This design was run with modified .lib files in place of the original ASAP7 PDK's. Gate delays, capacitances and power were changed (see the excerpt below), so these are not the results of the original ASAP7. The PDK's .lef, .gds and wire RC files are unchanged.

File: config.mk
export PLATFORM = asap7
export DESIGN_NAME = mem_responder
export DESIGN_NICKNAME = d
export VERILOG_FILES = /design/src/rtl/mem_if_pkg.sv /design/src/rtl/mem_bank4x64x8.sv /design/src/rtl/mem_responder.sv
export SDC_FILE = /design/constraint.sdc
export NUM_CORES = 2
export LEC_CHECK = 0
export BUFFER_PORTS_ARGS = -buffer_cell BUFx2_ASAP7_75t_R
export CAP_MARGIN = 25
export CELL_PAD_IN_SITES_DETAIL_PLACEMENT = 1
export CELL_PAD_IN_SITES_GLOBAL_PLACEMENT = 1
export CORE_MARGIN = 2
export CORE_UTILIZATION = 45
export CORNER = WC
export DETAILED_ROUTE_END_ITERATION = 6
export PLACE_DENSITY_LB_ADDON = 0.12
export SLEW_MARGIN = 15
export SYNTH_ARGS = -nofsm -noshare
export SYNTH_HDL_FRONTEND = slang
export SYNTH_HIERARCHICAL = 1
export SYNTH_MINIMUM_KEEP_SIZE = 0
export SYNTH_SLANG_ARGS = --single-unit
export WC_NLDM_LIB_FILES = /design/modified/asap7sc7p5t_AO_RVT_SS_nldm_211120.lib /design/modified/asap7sc7p5t_INVBUF_RVT_SS_nldm_220122.lib /design/modified/asap7sc7p5t_OA_RVT_SS_nldm_211120.lib /design/modified/asap7sc7p5t_SIMPLE_RVT_SS_nldm_211120.lib /design/modified/asap7sc7p5t_SEQ_RVT_SS_nldm_220123.lib
File: constraint.sdc
# times in ps, capacitances in fF
create_clock -name Clk -period 1700 [get_ports Clk]
set_input_delay 425 -clock Clk [delete_from_list [all_inputs] [get_ports Clk]]
set_output_delay 425 -clock Clk [all_outputs]
set_load 2 [all_outputs]
File: src/rtl/mem_if_pkg.sv
// Shared definitions for the CPU memory handshake: FSM state encoding,
// READ_WRITE / WORD_BYTE encodings, default latency and a lane-mask helper.
package mem_if_pkg;

  typedef enum logic [1:0] {
    IDLE   = 2'd0,
    WAIT   = 2'd1,
    ACCESS = 2'd2,
    DONE   = 2'd3
  } state_t;

  localparam logic RW_READ  = 1'b1;
  localparam logic RW_WRITE = 1'b0;
  localparam logic WB_WORD  = 1'b1;
  localparam logic WB_BYTE  = 1'b0;

  localparam int DEFAULT_LATENCY = 2;
  localparam int CNT_W           = 4;

  // Byte lanes touched by an access: all four for a word, one for a byte.
  function automatic logic [3:0] lane_mask(input logic word, input logic [1:0] offs);
    lane_mask = word ? 4'b1111 : (4'b0001 << offs);
  endfunction

endpackage

File: src/rtl/mem_bank4x64x8.sv
// Byte-laned RAM: four independent 8-bit lane arrays sharing a word address.
// Each lane has its own write enable; the 32-bit word reads combinationally.
module mem_bank4x64x8 #(
  parameter int ADDR_W = 8
) (
  input  logic              clk,
  input  logic [3:0]        lane_we,
  input  logic [ADDR_W-3:0] word_addr,
  input  logic [31:0]       wdata,
  output logic [31:0]       rdata
);

  localparam int DEPTH = 2 ** (ADDR_W - 2);

  genvar gi;
  generate
    for (gi = 0; gi < 4; gi++) begin : g_lane
      logic [7:0] lane_mem [DEPTH];

      // Write this lane's byte when its enable is set.
      always_ff @(posedge clk) begin
        if (lane_we[gi]) begin
          lane_mem[word_addr] <= wdata[gi*8 +: 8];
        end
      end

      assign rdata[gi*8 +: 8] = lane_mem[word_addr];
    end
  endgenerate

endmodule

File: src/rtl/mem_responder.sv
// Memory-side responder for the MFA/MFC handshake. A request is latched in
// IDLE, waits LATENCY cycles, performs one ACCESS cycle (read strobe or write
// strobe) and then holds MFC until the CPU drops MFA.
module mem_responder
  import mem_if_pkg::*;
#(
  parameter int LATENCY = DEFAULT_LATENCY,
  parameter int ADDR_W  = 8
) (
  input  logic              Clk,
  input  logic              Reset,
  input  logic              MFA,
  input  logic              READ_WRITE,
  input  logic              WORD_BYTE,
  input  logic [ADDR_W-1:0] MEMADD,
  input  logic [31:0]       MEMDAT_IN,
  output logic [31:0]       MEMDAT_OUT,
  output logic              MEMLOAD,
  output logic              MEMSTORE,
  output logic              MFC
);

  state_t            state_reg;
  logic [CNT_W-1:0]  cnt_reg;
  logic [ADDR_W-1:0] addr_reg;
  logic              rw_reg;
  logic              wb_reg;

  logic [3:0]        lane_we;
  logic [31:0]       wdata;
  logic [31:0]       rd_word;
  logic [31:0]       read_val;

  // The write lands on the edge that ends ACCESS; a reset on that edge
  // suppresses it so an aborted access never touches the RAM.
  assign lane_we = (state_reg == ACCESS && rw_reg == RW_WRITE && Reset)
                   ? lane_mask(wb_reg, addr_reg[1:0]) : 4'b0000;

  // Byte writes replicate the byte onto every lane; only the enabled lane stores it.
  assign wdata = (wb_reg == WB_WORD) ? MEMDAT_IN : {4{MEMDAT_IN[7:0]}};

  mem_bank4x64x8 #(
    .ADDR_W(ADDR_W)
  ) u_bank (
    .clk      (Clk),
    .lane_we  (lane_we),
    .word_addr(addr_reg[ADDR_W-1:2]),
    .wdata    (wdata),
    .rdata    (rd_word)
  );

  // Word reads ignore the low address bits; byte reads zero-extend the selected lane.
  always_comb begin
    read_val = rd_word;
    if (wb_reg == WB_BYTE) begin
      read_val = {24'h0, rd_word[{addr_reg[1:0], 3'b000} +: 8]};
    end
  end

  // Handshake FSM with registered strobes, MFC and read data.
  always_ff @(posedge Clk) begin
    if (!Reset) begin
      state_reg  <= IDLE;
      cnt_reg    <= '0;
      MFC        <= 1'b0;
      MEMLOAD    <= 1'b0;
      MEMSTORE   <= 1'b0;
      MEMDAT_OUT <= 32'h0;
    end else begin
      MEMLOAD  <= 1'b0;
      MEMSTORE <= 1'b0;
      case (state_reg)
        IDLE: begin
          if (MFA) begin
            addr_reg  <= MEMADD;
            rw_reg    <= READ_WRITE;
            wb_reg    <= WORD_BYTE;
            cnt_reg   <= CNT_W'(LATENCY - 1);
            state_reg <= WAIT;
          end
        end
        WAIT: begin
          if (cnt_reg == '0) begin
            state_reg <= ACCESS;
            if (rw_reg == RW_READ) begin
              MEMLOAD    <= 1'b1;
              MEMDAT_OUT <= read_val;
            end else begin
              MEMSTORE <= 1'b1;
            end
          end else begin
            cnt_reg <= cnt_reg - 1'b1;
          end
        end
        ACCESS: begin
          state_reg <= DONE;
          MFC       <= 1'b1;
        end
        DONE: begin
          if (!MFA) begin
            state_reg <= IDLE;
            MFC       <= 1'b0;
          end
        end
        default: state_reg <= IDLE;
      endcase
    end
  end

endmodule

File: asap7_excerpts/config.mk
# Excerpt of asap7/config.mk
# The design's config.mk overrides what is set with ?=.
export DONT_USE_CELLS          = *x1p*_ASAP7* *xp*_ASAP7*
export DONT_USE_CELLS          += SDF* ICG*
export IO_PLACER_H             ?= M4
export IO_PLACER_V             ?= M5
export PLACE_DENSITY ?= 0.60
export MIN_ROUTING_LAYER       ?= M2
export MIN_CLK_ROUTING_LAYER   ?= M4
export MAX_ROUTING_LAYER       ?= M7
File: asap7_excerpts/tech.lef
# Excerpt of asap7/lef/asap7_tech_1x_201209.lef
LAYER M2
  TYPE ROUTING ;
  DIRECTION HORIZONTAL ;
  WIDTH 0.018 ;
  PITCH 0.045 0.036 ;
END M2
LAYER M3
  TYPE ROUTING ;
  DIRECTION VERTICAL ;
  PITCH 0.036 ;
  WIDTH 0.018 ;
END M3
LAYER M4
  TYPE ROUTING ;
  DIRECTION HORIZONTAL ;
  PITCH 0.048 ;
  WIDTH 0.024 ;
END M4
LAYER M5
  TYPE ROUTING ;
  DIRECTION VERTICAL ;
  PITCH 0.048 ;
  WIDTH 0.024 ;
END M5
LAYER M6
  TYPE ROUTING ;
  DIRECTION HORIZONTAL ;
  PITCH 0.064 ;
  WIDTH 0.032 ;
END M6
LAYER M7
  TYPE ROUTING ;
  DIRECTION VERTICAL ;
  PITCH 0.064 ;
  WIDTH 0.032 ;
  TYPE ROUTING ;
  DIRECTION VERTICAL ;
END M7
# Excerpt of asap7/lef/asap7sc7p5t_28_R_1x_220121a.lef
SITE asap7sc7p5t
  CLASS CORE ;
  SIZE 0.054 BY 0.270 ;
END asap7sc7p5t
File: asap7_excerpts/setRC.tcl
# Excerpt of asap7/setRC.tcl
# Resistance in kohm and capacitance in fF, per um of wire. Final timing uses extracted values instead.
set_layer_rc -layer M2 -resistance 4.62311E-02 -capacitance 1.84542E-01
set_layer_rc -layer M3 -resistance 3.63251E-02 -capacitance 1.53955E-01
set_layer_rc -layer M4 -resistance 2.03083E-02 -capacitance 1.89434E-01
set_layer_rc -layer M5 -resistance 1.93005E-02 -capacitance 1.71593E-01
set_layer_rc -layer M6 -resistance 1.18619E-02 -capacitance 1.76146E-01
set_layer_rc -layer M7 -resistance 1.25311E-02 -capacitance 1.47030E-01
set_wire_rc -signal -resistance 3.23151E-02 -capacitance 1.73323E-01
set_wire_rc -clock -resistance 5.13971E-02 -capacitance 1.44549E-01
File: asap7_excerpts/modified/cells.lib
/* Modified .lib (not the original ASAP7 values) */
/* An excerpt, not the whole library; the values are the modified ones that the flow read. It holds,
   for a selection of cell families, the type with the most instances after synthesis. Some cells of
   the worst setup path after layout are included. Delay tables are given for some arcs of that
   path, cut to the rows and columns near its slews and loads. Where several tables fit an arc's
   edges, the slowest sets its delay; tables that set no delay on this path are left out. Further
   tables are examples, with their first few index points only. Units and nominal conditions, the
   same in each file, are given once. Other cells, attributes and tables are omitted. */
/* /design/modified/asap7sc7p5t_AO_RVT_SS_nldm_211120.lib (modified) */
library (asap7sc7p5t_AO_RVT_SS_nldm_211120) {
  delay_model : table_lookup;
  capacitive_load_unit (1,ff);
  leakage_power_unit : "1pW";
  time_unit : "1ps";
  voltage_unit : "1V";
  nom_voltage : 0.63;
  lu_table_template (delay_template_7x7_x1) {
    variable_1 : input_net_transition;
    variable_2 : total_output_net_capacitance;
  }
  power_lut_template (power_template_7x7_x1) {
    variable_1 : input_transition_time;
    variable_2 : total_output_net_capacitance;
  }
  cell (AO21x1_ASAP7_75t_R) {
    area : 0.08748;
    leakage_power () {
      value : 3478.34;
    }
    pin (Y) {
      direction : output;
      function : "(A1 * A2) + (B)";
      internal_power () {
        related_pin : "B";
        when : "(!A1 * !A2)";
        rise_power (power_template_7x7_x1) {
          index_1 ("5, 10");
          index_2 ("0.72, 1.44, 2.88");
          values ( \
            "0.0825674, 0.085276, 0.087346", \
            "0.0801757, 0.0829891, 0.0852547" \
          );
        }
      }
    }
    pin (A1) {
      direction : input;
      capacitance : 0.571102;
    }
    pin (A2) {
      direction : input;
      capacitance : 0.58636;
    }
    pin (B) {
      direction : input;
      capacitance : 0.587347;
    }
  }
  cell (AO222x2_ASAP7_75t_R) {
    area : 0.17496;
    pin (Y) {
      direction : output;
      function : "(A1 * A2) + (B1 * B2) + (C1 * C2)";
      timing () {
        related_pin : "A2";
        timing_sense : positive_unate;
        timing_type : combinational;
        when : "(A1 * B1 * !B2 * C1 * !C2)";
        cell_fall (delay_template_7x7_x1) {
          index_1 ("10, 20, 40");
          index_2 ("1.44, 2.88, 5.76");
          values ( \
            "49.8598, 55, 62.9768", \
            "51.595, 56.724, 64.7055", \
            "54.4522, 59.5824, 67.5587" \
          );
        }
      }
    }
    pin (A1) {
      direction : input;
      capacitance : 0.561519;
    }
    pin (A2) {
      direction : input;
      capacitance : 0.528407;
    }
    pin (B1) {
      direction : input;
      capacitance : 0.558109;
    }
    pin (B2) {
      direction : input;
      capacitance : 0.510869;
    }
    pin (C1) {
      direction : input;
      capacitance : 0.607666;
    }
    pin (C2) {
      direction : input;
      capacitance : 0.559527;
    }
  }
}
/* /design/modified/asap7sc7p5t_INVBUF_RVT_SS_nldm_220122.lib (modified) */
library (asap7sc7p5t_INVBUF_RVT_SS_nldm_211120) {
  lu_table_template (delay_template_7x7_x1) {
    variable_1 : input_net_transition;
    variable_2 : total_output_net_capacitance;
  }
  cell (BUFx2_ASAP7_75t_R) {
    area : 0.0729;
    leakage_power () {
      value : 4243.28;
    }
    pin (Y) {
      direction : output;
      function : "A";
    }
    pin (A) {
      direction : input;
      capacitance : 0.430525;
    }
  }
  cell (BUFx3_ASAP7_75t_R) {
    area : 0.08748;
    pin (Y) {
      direction : output;
      function : "A";
      timing () {
        related_pin : "A";
        timing_sense : positive_unate;
        timing_type : combinational;
        cell_rise (delay_template_7x7_x1) {
          index_1 ("40, 80, 160, 320");
          index_2 ("23.04, 46.08");
          values ( \
            "96.494, 154.745", \
            "108.343, 166.576", \
            "125.069, 183.045", \
            "147.835, 205.983" \
          );
        }
      }
    }
    pin (A) {
      direction : input;
      capacitance : 0.499551;
    }
  }
  cell (INVx1_ASAP7_75t_R) {
    area : 0.04374;
    leakage_power () {
      value : 1329.46;
    }
    pin (Y) {
      direction : output;
      function : "!A";
    }
    pin (A) {
      direction : input;
      capacitance : 0.636643;
    }
  }
  cell (INVx4_ASAP7_75t_R) {
    area : 0.08748;
    pin (Y) {
      direction : output;
      function : "!A";
      timing () {
        related_pin : "A";
        timing_sense : negative_unate;
        timing_type : combinational;
        cell_rise (delay_template_7x7_x1) {
          index_1 ("40, 80");
          index_2 ("23.04, 46.08");
          values ( \
            "64.1407, 107.769", \
            "82.0356, 125.171" \
          );
        }
      }
    }
    pin (A) {
      direction : input;
      capacitance : 2.38803;
    }
  }
}
/* /design/modified/asap7sc7p5t_OA_RVT_SS_nldm_211120.lib (modified) */
library (asap7sc7p5t_OA_RVT_SS_nldm_211120) {
  lu_table_template (delay_template_7x7_x1) {
    variable_1 : input_net_transition;
    variable_2 : total_output_net_capacitance;
  }
  cell (OA211x2_ASAP7_75t_R) {
    area : 0.11664;
    pin (Y) {
      direction : output;
      function : "(A1 * B * C) + (A2 * B * C)";
      timing () {
        related_pin : "A2";
        timing_sense : positive_unate;
        timing_type : combinational;
        cell_fall (delay_template_7x7_x1) {
          index_1 ("5, 10, 20, 40");
          index_2 ("1.44, 2.88");
          values ( \
            "51.586, 58.0744", \
            "53.0069, 59.4895", \
            "55.6, 62.0672", \
            "61.7447, 68.2114" \
          );
        }
      }
    }
    pin (A1) {
      direction : input;
      capacitance : 0.50682;
    }
    pin (A2) {
      direction : input;
      capacitance : 0.539171;
    }
    pin (B) {
      direction : input;
      capacitance : 0.408735;
    }
    pin (C) {
      direction : input;
      capacitance : 0.420175;
    }
  }
  cell (OA22x2_ASAP7_75t_R) {
    area : 0.1458;
    leakage_power () {
      value : 6082.95;
    }
    pin (Y) {
      direction : output;
      function : "(A1 * B1) + (A1 * B2) + (A2 * B1) + (A2 * B2)";
    }
    pin (A1) {
      direction : input;
      capacitance : 0.56617;
    }
    pin (A2) {
      direction : input;
      capacitance : 0.608898;
    }
    pin (B1) {
      direction : input;
      capacitance : 0.51604;
    }
    pin (B2) {
      direction : input;
      capacitance : 0.574941;
    }
  }
}
/* /design/modified/asap7sc7p5t_SIMPLE_RVT_SS_nldm_211120.lib (modified) */
library (asap7sc7p5t_SIMPLE_RVT_SS_nldm_211120) {
  lu_table_template (delay_template_7x7_x1) {
    variable_1 : input_net_transition;
    variable_2 : total_output_net_capacitance;
  }
  power_lut_template (power_template_7x7_x1) {
    variable_1 : input_transition_time;
    variable_2 : total_output_net_capacitance;
  }
  cell (AND2x2_ASAP7_75t_R) {
    area : 0.08748;
    pin (Y) {
      direction : output;
      function : "(A * B)";
      timing () {
        related_pin : "B";
        timing_sense : positive_unate;
        timing_type : combinational;
        cell_fall (delay_template_7x7_x1) {
          index_1 ("20, 40, 80, 160");
          index_2 ("1.44, 2.88");
          values ( \
            "22.2477, 25.3502", \
            "27.0005, 30.0462", \
            "34.3538, 37.6792", \
            "44.4381, 48.0166" \
          );
        }
      }
    }
    pin (A) {
      direction : input;
      capacitance : 0.478821;
    }
    pin (B) {
      direction : input;
      capacitance : 0.524715;
    }
  }
  cell (AND3x1_ASAP7_75t_R) {
    area : 0.08748;
    leakage_power () {
      value : 2774.35;
    }
    pin (Y) {
      direction : output;
      function : "(A * B * C)";
    }
    pin (A) {
      direction : input;
      capacitance : 0.587075;
    }
    pin (B) {
      direction : input;
      capacitance : 0.546912;
    }
    pin (C) {
      direction : input;
      capacitance : 0.546067;
    }
  }
  cell (NAND2x1_ASAP7_75t_R) {
    area : 0.08748;
    leakage_power () {
      value : 1591.04;
    }
    pin (Y) {
      direction : output;
      function : "(!A) + (!B)";
      timing () {
        related_pin : "A";
        timing_sense : negative_unate;
        timing_type : combinational;
        cell_rise (delay_template_7x7_x1) {
          index_1 ("5, 10, 20");
          index_2 ("0.72, 1.44");
          values ( \
            "16.6058, 21.8713", \
            "18.4298, 23.7405", \
            "22.3544, 27.6329" \
          );
        }
      }
    }
    pin (A) {
      direction : input;
      capacitance : 0.850907;
    }
    pin (B) {
      direction : input;
      capacitance : 0.850488;
    }
  }
  cell (NOR2x1_ASAP7_75t_R) {
    area : 0.08748;
    leakage_power () {
      value : 2488.66;
    }
    pin (Y) {
      direction : output;
      function : "(!A * !B)";
      timing () {
        related_pin : "A";
        timing_sense : negative_unate;
        timing_type : combinational;
        cell_rise (delay_template_7x7_x1) {
          index_1 ("5, 10");
          index_2 ("0.72, 1.44, 2.88");
          values ( \
            "13.6658, 18.2229, 27.2376", \
            "15.2653, 19.8562, 28.9079" \
          );
        }
      }
      internal_power () {
        related_pin : "B";
        rise_power (power_template_7x7_x1) {
          index_1 ("5, 10, 20");
          index_2 ("0.72, 1.44");
          values ( \
            "0.157575, 0.159869", \
            "0.153351, 0.156101", \
            "0.149942, 0.15218" \
          );
        }
      }
    }
    pin (A) {
      direction : input;
      capacitance : 0.789772;
    }
    pin (B) {
      direction : input;
      capacitance : 0.802749;
    }
  }
  cell (OR3x1_ASAP7_75t_R) {
    area : 0.08748;
    leakage_power () {
      value : 1466.12;
    }
    pin (Y) {
      direction : output;
      function : "(A) + (B) + (C)";
    }
    pin (A) {
      direction : input;
      capacitance : 0.543687;
    }
    pin (B) {
      direction : input;
      capacitance : 0.505794;
    }
    pin (C) {
      direction : input;
      capacitance : 0.50631;
    }
  }
  cell (OR4x1_ASAP7_75t_R) {
    area : 0.10206;
    pin (Y) {
      direction : output;
      function : "(A) + (B) + (C) + (D)";
      timing () {
        related_pin : "C";
        timing_sense : positive_unate;
        timing_type : combinational;
        cell_fall (delay_template_7x7_x1) {
          index_1 ("40, 80");
          index_2 ("0.72, 1.44, 2.88");
          values ( \
            "53.4557, 58.8754, 67.5705", \
            "58.9651, 64.4742, 73.2189" \
          );
        }
      }
    }
    pin (A) {
      direction : input;
      capacitance : 0.548448;
    }
    pin (B) {
      direction : input;
      capacitance : 0.504781;
    }
    pin (C) {
      direction : input;
      capacitance : 0.500794;
    }
    pin (D) {
      direction : input;
      capacitance : 0.519697;
    }
  }
}
/* /design/modified/asap7sc7p5t_SEQ_RVT_SS_nldm_220123.lib (modified) */
library (asap7sc7p5t_SEQ_RVT_SS_nldm_220123) {
  lu_table_template (delay_template_7x7) {
    variable_1 : input_net_transition;
    variable_2 : total_output_net_capacitance;
  }
  power_lut_template (passive_power_template_7x1) {
    variable_1 : input_transition_time;
  }
  cell (DFFHQNx1_ASAP7_75t_R) {
    area : 0.2916;
    leakage_power () {
      value : 4155.68;
    }
    pin (QN) {
      direction : output;
      function : "IQN";
      timing () {
        related_pin : "CLK";
        timing_sense : non_unate;
        timing_type : rising_edge;
        cell_fall (delay_template_7x7) {
          index_1 ("20, 40");
          index_2 ("1.44, 2.88, 5.76");
          values ( \
            "70.2771, 81.3963, 97.591", \
            "76.0805, 87.2023, 103.4" \
          );
        }
      }
    }
    pin (CLK) {
      direction : input;
      capacitance : 0.375176;
      internal_power () {
        when : "(!D * !QN)";
        fall_power (passive_power_template_7x1) {
          index_1 ("5, 10");
          values ( \
            "0.428737, 0.426739" \
          );
        }
      }
    }
    pin (D) {
      direction : input;
      capacitance : 0.44077;
    }
    ff (IQN,IQNN) {
      clocked_on : "CLK";
      next_state : "!D";
    }
  }
}
(results with the modified .lib)
# Use of the excerpt's cells after synthesis
# synth_cells_by_type
lib_cell,count,total_area_um2
DFFHQNx1,2099,612.068
AO21x1,1971,172.423
NOR2x1,1812,158.514
BUFx2,782,57.008
OA22x2,484,70.567
NAND2x1,342,29.918
BUFx3,295,25.807
AND3x1,255,22.307
OR3x1,203,17.758
INVx1,196,8.573
AND2x2,189,16.534
OA211x2,74,8.631
OR4x1,54,5.511
AO222x2,13,2.274
INVx4,1,0.087
other types (32),1142,154.650
total,9912,1362.632

# Cell delays on the worst setup path of the routed design
# Extracted parasitics: loads include the wires, and delays are computed at the effective capacitance, not at the whole load.
# layout_path_start
kind,reg2reg
launch_clock_arrival_ps,189.4
# layout_path_arcs
lib_cell,pins,edge_in_out,input_wire_delay_ps,in_slew_ps,fanout,output_load_fF,cell_delay_ps
DFFHQNx1,CLK -> QN,rise -> fall,0.0,23.5,2,3.45,85.5
INVx4,A -> Y,fall -> rise,0.3,52.2,26,29.34,72.8
BUFx3,A -> Y,rise -> rise,5.6,144.9,28,31.26,132.0
OR3x1,C -> Y,rise -> rise,15.7,204.9,13,17.24,135.0
BUFx6f,A -> Y,rise -> rise,2.4,231.2,36,51.46,118.2
BUFx6f,A -> Y,rise -> rise,38.7,207.6,30,38.11,111.2
OAI22x1,A2 -> Y,rise -> fall,25.0,146.8,1,0.58,37.9
OR4x1,C -> Y,fall -> fall,0.0,49.2,1,1.80,62.2
AO222x2,A2 -> Y,fall -> fall,0.4,30.0,1,1.14,51.9
OR4x1,B -> Y,fall -> fall,0.2,18.6,2,4.48,69.5
AND2x2,B -> Y,fall -> fall,1.8,54.9,1,0.64,28.0
AO21x1,B -> Y,fall -> fall,0.0,10.6,1,0.74,24.3
OA211x2,A2 -> Y,fall -> fall,0.1,14.7,1,0.67,50.7
OA21x2,A1 -> Y,fall -> fall,0.1,22.1,1,0.57,39.4
# layout_capture
t_arrival_ps,1298.3
required_time_ps,1877.6
path_slack_ps,579.3

(results with the modified .lib)
==> impl_metrics.env <==
export IMPL_ys_seq_area_frac=0.449
export IMPL_setup_tns_final_ps=0
export IMPL_m3_length_um=19300
export IMPL_rsz0062_at_grt="no"
export IMPL_slew_headroom=0.153
export IMPL_die_w_um=59.0
export IMPL_diodes=0
export IMPL_clockBufferDepth=4
export IMPL_synth_area_mm2=0.00136
export IMPL_min_to="u_bank/g_lane[1].lane_mem[50][1]"
export IMPL_p_leak_uw=31.4
export IMPL_fin_nets=9210
export IMPL_endpoint_kind="flop"
export IMPL_design_die_area_mm2=0.00348
export IMPL_hold_ws_ps=69.0
export IMPL_drtPass1Iterations=5
export IMPL_grt_pass1_wl_um=55000
export IMPL_portBuffers=79
export IMPL_gp_congestion=0.574
export IMPL_crit_fanout=36
export IMPL_timing_rr_end="MEMDAT_OUT[1]"
export IMPL_ys_warn_count=33
export IMPL_cts_resized=0
export IMPL_coreArea_mm2=0.00301
export IMPL_vias=92300
export IMPL_cts_tree="done"
export IMPL_fin_crit_sh=0.659
export IMPL_drive_gt1_frac=0.188
export IMPL_wl_m4_um=3390
export IMPL_postCtsSetupRepairBufs=0
export IMPL_p_per_area_mw_per_mm2=2410
export IMPL_syn_inst=9912
export IMPL_clkSinkCount=2099
export IMPL_critical_path_class="flop to flop"
export IMPL_start_util=0.452
export IMPL_syn_nets=9957
export IMPL_cts_hold_buf=0
export IMPL_r2r_start="addr_reg[2]"
export IMPL_avgViaCountPerCell=9.35
export IMPL_htreeDepth=4
export IMPL_grt_pass1_vias=81500
export IMPL_cts_buffers_inserted=140
export IMPL_insertion_delay_ps=189
export IMPL_hold_start="u_bank/g_lane[1].lane_mem[50][1]"
export IMPL_worstPathRequired_ps=1878
export IMPL_peakVddDrop_uv=1150
export IMPL_wirelength_m2_um=15900
export IMPL_grt_max_degree=58
export IMPL_place_area_mm2=0.00132
export IMPL_worstPathArrival_ps=1298
export IMPL_min_period_ps=1121
export IMPL_hold_path_class="flop to flop"
export IMPL_place_hpwl_um=24500
export IMPL_finalSetupViolCount=0
export IMPL_cts_reportedPaths_clkPinSlew_ps=24
export IMPL_grt_usage=0.130
export IMPL_holdPathStages=1
export IMPL_max_freq_ghz=0.892
export IMPL_die_h_um=59.0
export IMPL_avgRoutedWirePerCell_um=4.00
export IMPL_drc=0
export IMPL_finalHoldViolations=0
export IMPL_rr_worst_depth=13
export IMPL_gr_total_overflow=0
export IMPL_syn_avg_cell_area_um2=0.137
export IMPL_ys_seq_elements=2099
export IMPL_area_growth_pct=1.91
export IMPL_top_layer_used="M5"
export IMPL_maxCapViolations=0
export IMPL_clockRootBuffer="BUFx16f"
export IMPL_rows=203
export IMPL_pin_count=80
export IMPL_wl_um=39500
export IMPL_postLayoutCoreUtil=0.461
export IMPL_largest_reg_flops=2048
export IMPL_status="complete, no violations"
export IMPL_detail_route_antenna_nets=0
export IMPL_r2r_setup_slack_ps=579
export IMPL_ys_types=47
export IMPL_final_cell_area_mm2=0.00139
export IMPL_first_iter_violations=1922
export IMPL_slew_violations=0
export IMPL_start_kind="flop"
export IMPL_clock_skew_final_ps=17.1
export IMPL_worstMarginPinSlew_ps=271
==> cell usage after synthesis, drive strengths merged <==
master | n | share of area
DFFHQN | 2099 | 0.45
AO21 | 1971 | 0.13
NOR2 | 1813 | 0.12
BUF | 1130 | 0.066
OA22 | 484 | 0.052
NAND2 | 348 | 0.023
OAI22 | 297 | 0.032
OA21 | 295 | 0.022
AND3 | 255 | 0.016
OR3 | 203 | 0.013
INV | 201 | 0.0066
AND2 | 189 | 0.012
AO221 | 101 | 0.011
AND4 | 95 | 0.0071
AO31 | 75 | 0.013
OA211 | 74 | 0.0063
OR4 | 55 | 0.0041
OA222 | 49 | 0.0063
AOI21 | 36 | 0.0031
AO22 | 32 | 0.0031
OAI21 | 22 | 0.0019
OR2 | 18 | 0.0012
AO32 | 16 | 0.0014
NAND3 | 14 | 0.0017
AO222 | 13 | 0.0017
AO211 | 5 | 0.00086
AOI221 | 5 | 0.00075
AOI22 | 5 | 0.00053
OA221 | 4 | 0.00068
OA31 | 4 | 0.00064
OR5 | 4 | 0.00036
==> final cells by class <==
class,count,area [um^2]
fillers,17400,1620
flip-flops and latches,2099,612
well taps,611,17.8
inverters,201,9.26
repair buffers,241,25.2
clock buffers,203,68.9
clock inverters,40,3.44
multi-input cells,6482,652
==> through the flow <==
stage	power [uW]	std cells	setup WS [ps]
6_report	3350	9877	579
5_1_grt	3430	9877	571
4_1_cts	3350	9873	613
3_5_place_dp	2430	9630	514
3_3_place_gp	2420	9626	526
2_1_floorplan	2170	9912	780
==> per-layer routing <==
metal,vias up,global-route usage
M7,-,0
M3,5074,0.271
M2,54100,0.314
M1,32700,-
M5,0,0.0214
M6,0,0
M4,418,0.0234
==> worst max-delay path, cell delays in order (launching register included) <==
cell	delay, ps
DFFHQNx1	86
INVx4	73
BUFx3	132
OR3x1	135
BUFx6f	118
BUFx6f	111
OAI22x1	38
OR4x1	62
AO222x2	52
OR4x1	70
AND2x2	28
AO21x1	24
OA211x2	51
OA21x2	39
==> worst max-delay path by stage <==
stage,end,slack [ps],from,cells after the start
2_1_floorplan,u_bank/g_lane[3].lane_mem[50][6],780,Reset,12
3_3_place_gp,u_bank/g_lane[1].lane_mem[34][7],526,Reset,10
3_5_place_dp,u_bank/g_lane[1].lane_mem[34][5],514,Reset,10
4_1_cts,MEMDAT_OUT[0],613,addr_reg[2],13
5_1_grt,MEMDAT_OUT[1],571,addr_reg[2],13
6_report,MEMDAT_OUT[1],579,addr_reg[2],13
==> power breakdown <==
group	internal [uW]	leakage, uW	switching [uW]
Sequential	1230	9.18	55.0
Clock	563	3.49	381
Combinational	422	18.8	661
==> placed cells by master, fill, tap and decap left out, types with 13 or more instances in the layout <==
master	n
AND2x2	189
AND3x1	255
AND4x1	93
AO21x1	1947
AO21x2	24
AO221x1	101
AO222x2	13
AO22x1	32
AO31x2	75
AO32x1	16
AOI21x1	36
BUFx16f	20
BUFx2	98
BUFx24	134
BUFx3	99
BUFx4f	25
BUFx6f	63
DFFHQNx1	2099
INVx1	191
INVx2	36
NAND2x1	342
NAND3x1	13
NOR2x1	1812
OA211x2	74
OA21x2	295
OA222x2	49
OA22x2	484
OAI21x1	22
OAI22x1	297
OR2x2	18
OR3x1	203
OR4x1	54
==> cells by family after synthesis <==
| kind of cell | synth area share |
|---|---|
| flip-flops | 0.449 |
| AO/OA/AOI/OAI | 0.283 |
| AND/OR/NAND/NOR | 0.195 |
| buffers and inverters | 0.0727 |
No activity file was read; power rests on OpenSTA's default activity.
